===== config.mk =====
export PLATFORM = ihp-sg13g2
export DESIGN_NAME = mult_div_unit
export DESIGN_NICKNAME = d
export VERILOG_FILES = /design/src/rtl/mult_div_unit.sv
export SDC_FILE = /design/constraint.sdc
export NUM_CORES = 1
export LEC_CHECK = 0
export BUFFER_PORTS_ARGS = -buffer_cell sg13g2_buf_4
export CORE_MARGIN = 24
export CORE_UTILIZATION = 46
export CTS_CLUSTER_DIAMETER = 80
export DETAILED_ROUTE_END_ITERATION = 8
export HOLD_SLACK_MARGIN = 0.03
export MAX_ROUTING_LAYER = Metal4
export PLACE_DENSITY = 0.72
export SLEW_MARGIN = 15
export SYNTH_ARGS = -nofsm -noshare
export SYNTH_HDL_FRONTEND = slang
export SYNTH_SLANG_ARGS = --single-unit

===== constraint.sdc =====
create_clock -name clk -period 2.8 [get_ports clk]
set_input_delay 0.28 -clock clk [delete_from_list [all_inputs] [get_ports clk]]
set_output_delay 0.28 -clock clk [all_outputs]
set_load 0.005 [all_outputs]

===== src/rtl/mult_div_unit.sv =====
// mult_div_unit: iterative 32x32 multiply / divide unit that owns the
// architectural HI/LO registers. MULT/MULTU/DIV/DIVU take 33 cycles from
// the accepting edge to the HI/LO update; MTHI/MTLO complete in one edge.
module mult_div_unit (
  input  logic        clk,
  input  logic        reset,
  input  logic        start,
  input  logic [2:0]  op,
  input  logic [31:0] a,
  input  logic [31:0] b,
  output logic        busy,
  output logic        done,
  output logic [31:0] hi,
  output logic [31:0] lo
);

  typedef enum logic [1:0] {IDLE, RUN, FINISH} state_t;

  localparam logic [2:0] OP_MTHI = 3'b100;
  localparam logic [2:0] OP_MTLO = 3'b101;

  state_t      state, state_nxt;
  logic [5:0]  cnt;
  logic        is_div;     // current operation is DIV/DIVU
  logic        neg_res;    // negate product / quotient at FINISH
  logic        neg_rem;    // negate remainder at FINISH
  logic        div_zero;   // divisor was zero
  logic [31:0] a_orig;     // original dividend, returned in HI on divide-by-zero
  logic [31:0] opnd;       // multiplicand (multiply) or divisor (divide) magnitude
  logic [63:0] p;          // multiply: {partial product, multiplier}; divide: {remainder, quotient}

  logic        is_signed_op;
  logic        accept_md;
  logic [31:0] a_mag, b_mag;
  logic [32:0] mul_sum, div_shift, div_diff;
  logic [63:0] p_step;

  assign busy = (state != IDLE);

  // Operand magnitudes and one multiply or divide iteration.
  always_comb begin
    // NOTE: every always_comb output gets a default first so no path can infer a latch.
    is_signed_op = ~op[0];
    accept_md    = start && (state == IDLE) && !op[2];
    a_mag        = (is_signed_op && a[31]) ? -a : a;
    b_mag        = (is_signed_op && b[31]) ? -b : b;
    mul_sum      = {1'b0, p[63:32]} + (p[0] ? {1'b0, opnd} : 33'd0);
    div_shift    = {p[63:32], p[31]};
    div_diff     = div_shift - {1'b0, opnd};
    p_step       = {mul_sum, p[31:1]};
    if (is_div) begin
      // Restoring step: keep the difference only when it did not borrow.
      p_step = div_diff[32] ? {div_shift[31:0], p[30:0], 1'b0}
                            : {div_diff[31:0],  p[30:0], 1'b1};
    end
  end

  // State register.
  always_ff @(posedge clk) begin
    // NOTE: reset is synchronous, so it is sampled like any other input on the clock edge.
    if (reset) state <= IDLE;
    else       state <= state_nxt;
  end

  // Next-state logic.
  always_comb begin
    state_nxt = state;
    case (state)
      IDLE:    if (accept_md) state_nxt = RUN;
      RUN:     if (cnt == 6'd31) state_nxt = FINISH;
      FINISH:  state_nxt = IDLE;
      default: state_nxt = IDLE;
    endcase
  end

  // Datapath: operand capture, iteration, sign fix-up and HI/LO writes.
  always_ff @(posedge clk) begin
    // NOTE: sequential state uses non-blocking assignments so all registers see pre-edge values.
    if (reset) begin
      cnt      <= '0;
      is_div   <= 1'b0;
      neg_res  <= 1'b0;
      neg_rem  <= 1'b0;
      div_zero <= 1'b0;
      a_orig   <= '0;
      opnd     <= '0;
      p        <= '0;
      done     <= 1'b0;
      hi       <= '0;
      lo       <= '0;
    end else begin
      done <= 1'b0;
      case (state)
        IDLE: begin
          if (accept_md) begin
            cnt      <= '0;
            is_div   <= op[1];
            neg_res  <= is_signed_op && (a[31] ^ b[31]);
            neg_rem  <= is_signed_op && a[31];
            div_zero <= (b == 32'd0);
            a_orig   <= a;
            opnd     <= op[1] ? b_mag : a_mag;
            p        <= {32'd0, (op[1] ? a_mag : b_mag)};
          end else if (start && op == OP_MTHI) begin
            hi <= a;
          end else if (start && op == OP_MTLO) begin
            lo <= a;
          end
        end
        RUN: begin
          cnt <= cnt + 6'd1;
          p   <= p_step;
        end
        FINISH: begin
          done <= 1'b1;
          if (!is_div) begin
            {hi, lo} <= neg_res ? -p : p;
          end else if (div_zero) begin
            hi <= a_orig;
            lo <= 32'hFFFF_FFFF;
          end else begin
            lo <= neg_res ? -p[31:0]  : p[31:0];
            hi <= neg_rem ? -p[63:32] : p[63:32];
          end
        end
        default: ;
      endcase
    end
  end

endmodule


# Word level (Yosys, flattened, before mapping)
# Index checks and enable logic that the tools add are counted.
# classes
add_sub_neg	8
eq_ne	11
mux	29
n_bitwise	2
reduce_logical	18
# op_table
op	count
32-bit 2-to-1 mux	16
64-bit 2-to-1 mux	4
32-bit negator	4
32-bit case mux with 2 select lines	2
64-bit case mux with 2 select lines	1
64-bit negator	1
32-bit by 32-bit adder with 33-bit output	1
33-bit by 32-bit subtractor with 33-bit output	1
32-bit zero test	1
6-bit case mux with 2 select lines	1
2-bit inequality test, second input constant	4
1-bit logical AND	7
6-bit by 1-bit adder with 6-bit output, second input constant	1
3-bit equality test, second input constant	2
6-bit by 5-bit equality test with 1-bit output, second input constant	1
6-bit 2-to-1 mux	1
2-bit AND reduction	3
2-bit nonzero test	3
2-bit 2-to-1 mux	2
2-bit by 1-bit inequality test with 1-bit output, second input constant	2
2-bit case mux with 2 select lines	1
4-bit AND reduction	1
3-bit AND reduction	1
2-bit by 1-bit equality test with 1-bit output, second input constant	1
other kinds (6)	6
# totals
register_bits	205
in_bits	70
output_inout_bits	66
elab_cells	80

# Longest topological paths before layout
# depth
ltp_word	6
depth_mapped	19
ltp_nobuf	13

# Worst setup path before layout
# No wires, ideal clock.
# synth_path
path_kind	reg2reg
startpoint	reg p[1]
endpoint	reg hi[18]
setup_time_ns	0.129
arrival_ns	2.239
required_time_ns	2.671
setup_slack_ns	0.431
path_stages_with_launch	18
period_less_slack_ns	2.369
cell_sequence	dfrbpq_1 -> buf_4 -> or4_1 -> buf_4 -> nor4_2 -> nand4_1 -> nor4_2 -> nand2_2 -> or4_1 -> buf_4 -> or3_1 -> buf_4 -> or2_1 -> buf_1 -> nor2_1 -> mux2_1 -> o21ai_1 -> a21oi_1
# synth_between
elab_chain_len	4
# synth_rtl
item	line	text
start: declaration	30	logic [63:0] p;
start signal: assignment	103	p <= {32'd0, (op[1] ? a_mag : b_mag)};
start signal: assignment	112	p <= p_step;
64-bit negator	117	{hi, lo} <= neg_res ? -p : p;
64-bit 2-to-1 mux	117	
32-bit 2-to-1 mux	116	if (!is_div) begin
32-bit case mux with 2 select lines	93	case (state)
end signal: assignment	117	
end signal: assignment	119	hi <= a_orig;
end signal: assignment	123	hi <= neg_rem ? -p[63:32] : p[63:32];
end: declaration	13	output logic [31:0] hi,
# Every way passes these cells.
# A chain may end at the register's enable or synchronous reset.

# Worst setup path in the final report
# layout_path
startpoint	reg p[46]
endpoint	reg p[39]
# layout_between
elab_chain_len	4
# layout_rtl
item	line	text
33-bit by 32-bit subtractor with 33-bit output	49	div_diff = div_shift - {1'b0, opnd};
64-bit 2-to-1 mux	53	p_step = div_diff[32] ? {div_shift[31:0], p[30:0], 1'b0}
64-bit 2-to-1 mux	51	if (is_div) begin
64-bit case mux with 2 select lines	93	
# Every way passes these cells.

==> flow_summary.ini <==
[finish]
regArea_sq_um = 10040
synthToLayoutAreaGrowth_pct = 14.36
nFillCells = 4442
multi_input_area_sq_um = 21760
finalNetCount = 3313
fin_cells = 3252
layout-drive-gt1-share = 0.06581
n_antenna_cell = 0
design_area_sq_um = 40220

[drt]
initialDrtViolationCount = 1858
ant_nets = 0
dr.pass1.iters = 7
num_vias = 21370
via_per_inst = 6.570
routedWlPerCell_microns = 29.01
post-route-drc-count = 0
drt-total-wl_microns = 94330

[yosys]
synth-main-ff-cell = dfrbpq_1
synth.distinct_cells = 33
yosysWarnings = 1
synth_cells = 2890
ys_seq_area_frac = 0.2856
syn_avg_cell_area_sq_um = 12.17
syn-cell-area_sq_um = 35160
ys_ff_latch = 205

[floorplan]
num_rows = 72
nWellTaps = 0
die_h_microns = 324.5
core_area_sq_um = 75250
die_w_microns = 324.5
start_util = 0.4673
ios = 136
die_area_sq_um = 105300

[clock_network]
cts_tree = built
cts_root_buffer = buf_8
clockBufferDepth = 3
cts_made_buffers = 38
htreeDepth = 3
cts_sinks = 205
hold_buffers = 0
insertion_delay_ns = 0.31
clkTransAtPathRegs_ns = 0.03

[place]
place_congestion = 0.6585
dp_cells = 3198
dp_hpwl_microns = 78000
port_buffers = 135
placed_cell_area_sq_um = 38260
place_ws_ns = 0.02994

[global_route]
grt_first_pass_wirelength_microns = 144000
grt_pass1_vias = 20460
grt_max_degree = 9
track_usage = 0.1569
grt-ovfl-total = 0
antenna_found_initial = 0

[timing]
max_freq_mhz = 381.2
period_minus_slack_ns = 2.623
slew_headroom = 0.7627
fin_crit_sh = 0.9369
final-hold-violation-count = 0
clock_skew_ns = 0.008423
grt_setup_unrepaired = yes
worst_pin_slew_ns = 0.5949
whs_ns = 0.1609
drv_fanout = 0
setup_slack_ns = 0.1767
finalSetupViolCount = 0
slew_violations = 0

[critical_path]
path_class = register to register
cpLargestDelayFamily = simple AND/OR/NAND/NOR gates
required_ns = 2.97
cp_cell_sequence = buf_1 -> nand2b_1 -> and4_1 -> nor2b_1 -> nor3_1 -> nor3_1 -> nor3_1 -> a21o_1 -> a221oi_1 -> xnor2_1 -> buf_8 -> buf_2 -> nor2_1 -> xnor2_1 -> o21ai_1 -> o21ai_1
path_max_fanout = 8
cp.arrival_ns = 2.79
worst_path_max_delay_cell = a221oi_1
cpPeakStageDelay_ns = 0.26
critical_path_buf_inv_count = 3
crit_top_cell = nor3_1
cp-end-kind = register
worst_setup_path_start_kind = register

[power]
vdd_drop_max_v = 0.007457
power.density_nw_per_um2 = 218.7
leakage_nw = 2370

[run_status]
status = finished clean

[hold_path]
hold_class = primary input to register

[run]
cap_violations = 0
==> layer usage <==
| layer | vias up | wire length (microns) | global-route usage |
|---|---|---|---|
| Metal1 | 10400 | - | - |
| Metal2 | 9892 | 44200 | 0.2725 |
| Metal3 | 1080 | 42580 | 0.1830 |
| Metal4 | 0 | 7548 | 0.008437 |
| Metal5 | - | 0 | - |
==> Yosys cell counts (all sizes together), types with 9 or more instances <==
cell type    n  share of area
nor3        89          0.023
a22oi       40          0.012
inv         98          0.015
a21oi      322          0.083
nand2b      79          0.020
nand3       78          0.020
a21o        32          0.012
nor4        29          0.011
xnor2      167          0.069
or2         38         0.0098
nor2b       52          0.013
xor2        63          0.026
buf        367          0.081
a221oi      98          0.040
nand2      345          0.071
nand3b      14         0.0051
mux2        61          0.031
or3          9         0.0033
nand4       23         0.0071
and2        53          0.014
nor2       355          0.073
o21ai      251          0.065
dfrbpq     205           0.29
and3        11         0.0040
==> placed cells by master (no fill, tap or decap), types with 61 or more instances in the layout <==
master,synthesis,routed
a221oi_1,98,98
a21oi_1,322,321
buf_4,14,135
mux2_1,61,61
tiehi,1,205
buf_1,316,324
xnor2_1,167,167
nand2_1,343,343
xor2_1,63,63
nor2_1,355,355
dfrbpq_1,205,205
o21ai_1,251,251
nand3_1,78,78
inv_1,97,97
nor3_1,89,87
nand2b_1,79,79
==> logic make-up (layout without fill, tap and decap cells) <==
logic type,count (synthesis),in the layout,share of synthesized area
buffers and inverters,465,623,0.09618
and+or+nand+nor,1185,1185,0.2794
AOI/OAI and AO/OA,743,743,0.2122
muxes,61,61,0.03148
DFF,205,205,0.2856
xor gates and xnor gates,230,230,0.09494
other,1,205,0.0002064
==> registers in the layout, summed over array words and instances, names as in the netlist <==
register / cells
lo: 32
state: 2
cnt: 6
div_zero: 1
done: 1
neg_rem: 1
a_orig: 32
p: 64
hi: 32
opnd: 32
neg_res: 1
is_div: 1
==> area by class of cell <==
class | instances | area share
clock buffers | 47 | 0.04597
clock inverters | 2 | 0.0003609
inverters | 98 | 0.01331
multi-input cells | 2219 | 0.5412
flip-flops and latches | 205 | 0.2497
tie cells | 205 | 0.03700
repair buffers | 476 | 0.1125
==> timing repair <==
item / 4_1_cts / 5_1_grt
resized for setup: 0 / 6
endpoints found under the setup margin: 0 / 23
setup buffers: 0 / 5
==> path summary, 6_finish.rpt <==
kind / start / to / slack (ns) / depth (start not counted)
min: a[7] / a_orig[7] / 0.16 / 3
max: p[46] / p[39] / 0.18 / 16
min reg2reg: a_orig[7] / a_orig[7] / 0.29 / 2
max reg2reg: p[46] / p[39] / 0.18 / 16
==> metrics by stage <==
step | setup TNS (ns) | util | power, mW
detailed placement | 0 | 0.5085 | 5.630
finish | 0 | 0.5345 | 8.794
CTS | 0 | 0.5333 | 8.754
global placement | 0 | 0.5085 | 5.596
global route | -0.004786 | 0.5345 | 9.061
floorplan | 0 | - | 5.221
==> power by group <==
group / internal (mW) / switching (mW) / total, mW
Clock: 2.10 / 1.04 / 3.15
Combinational: 0.567 / 0.846 / 1.41
Sequential: 4.13 / 0.107 / 4.23
==> tightest hold or removal path, cell delays in order <==
cell	delay, ns
buf_4	0.06
nand2_1	0.03
a21oi_1	0.05
No activity file was read; power rests on OpenSTA's default activity.
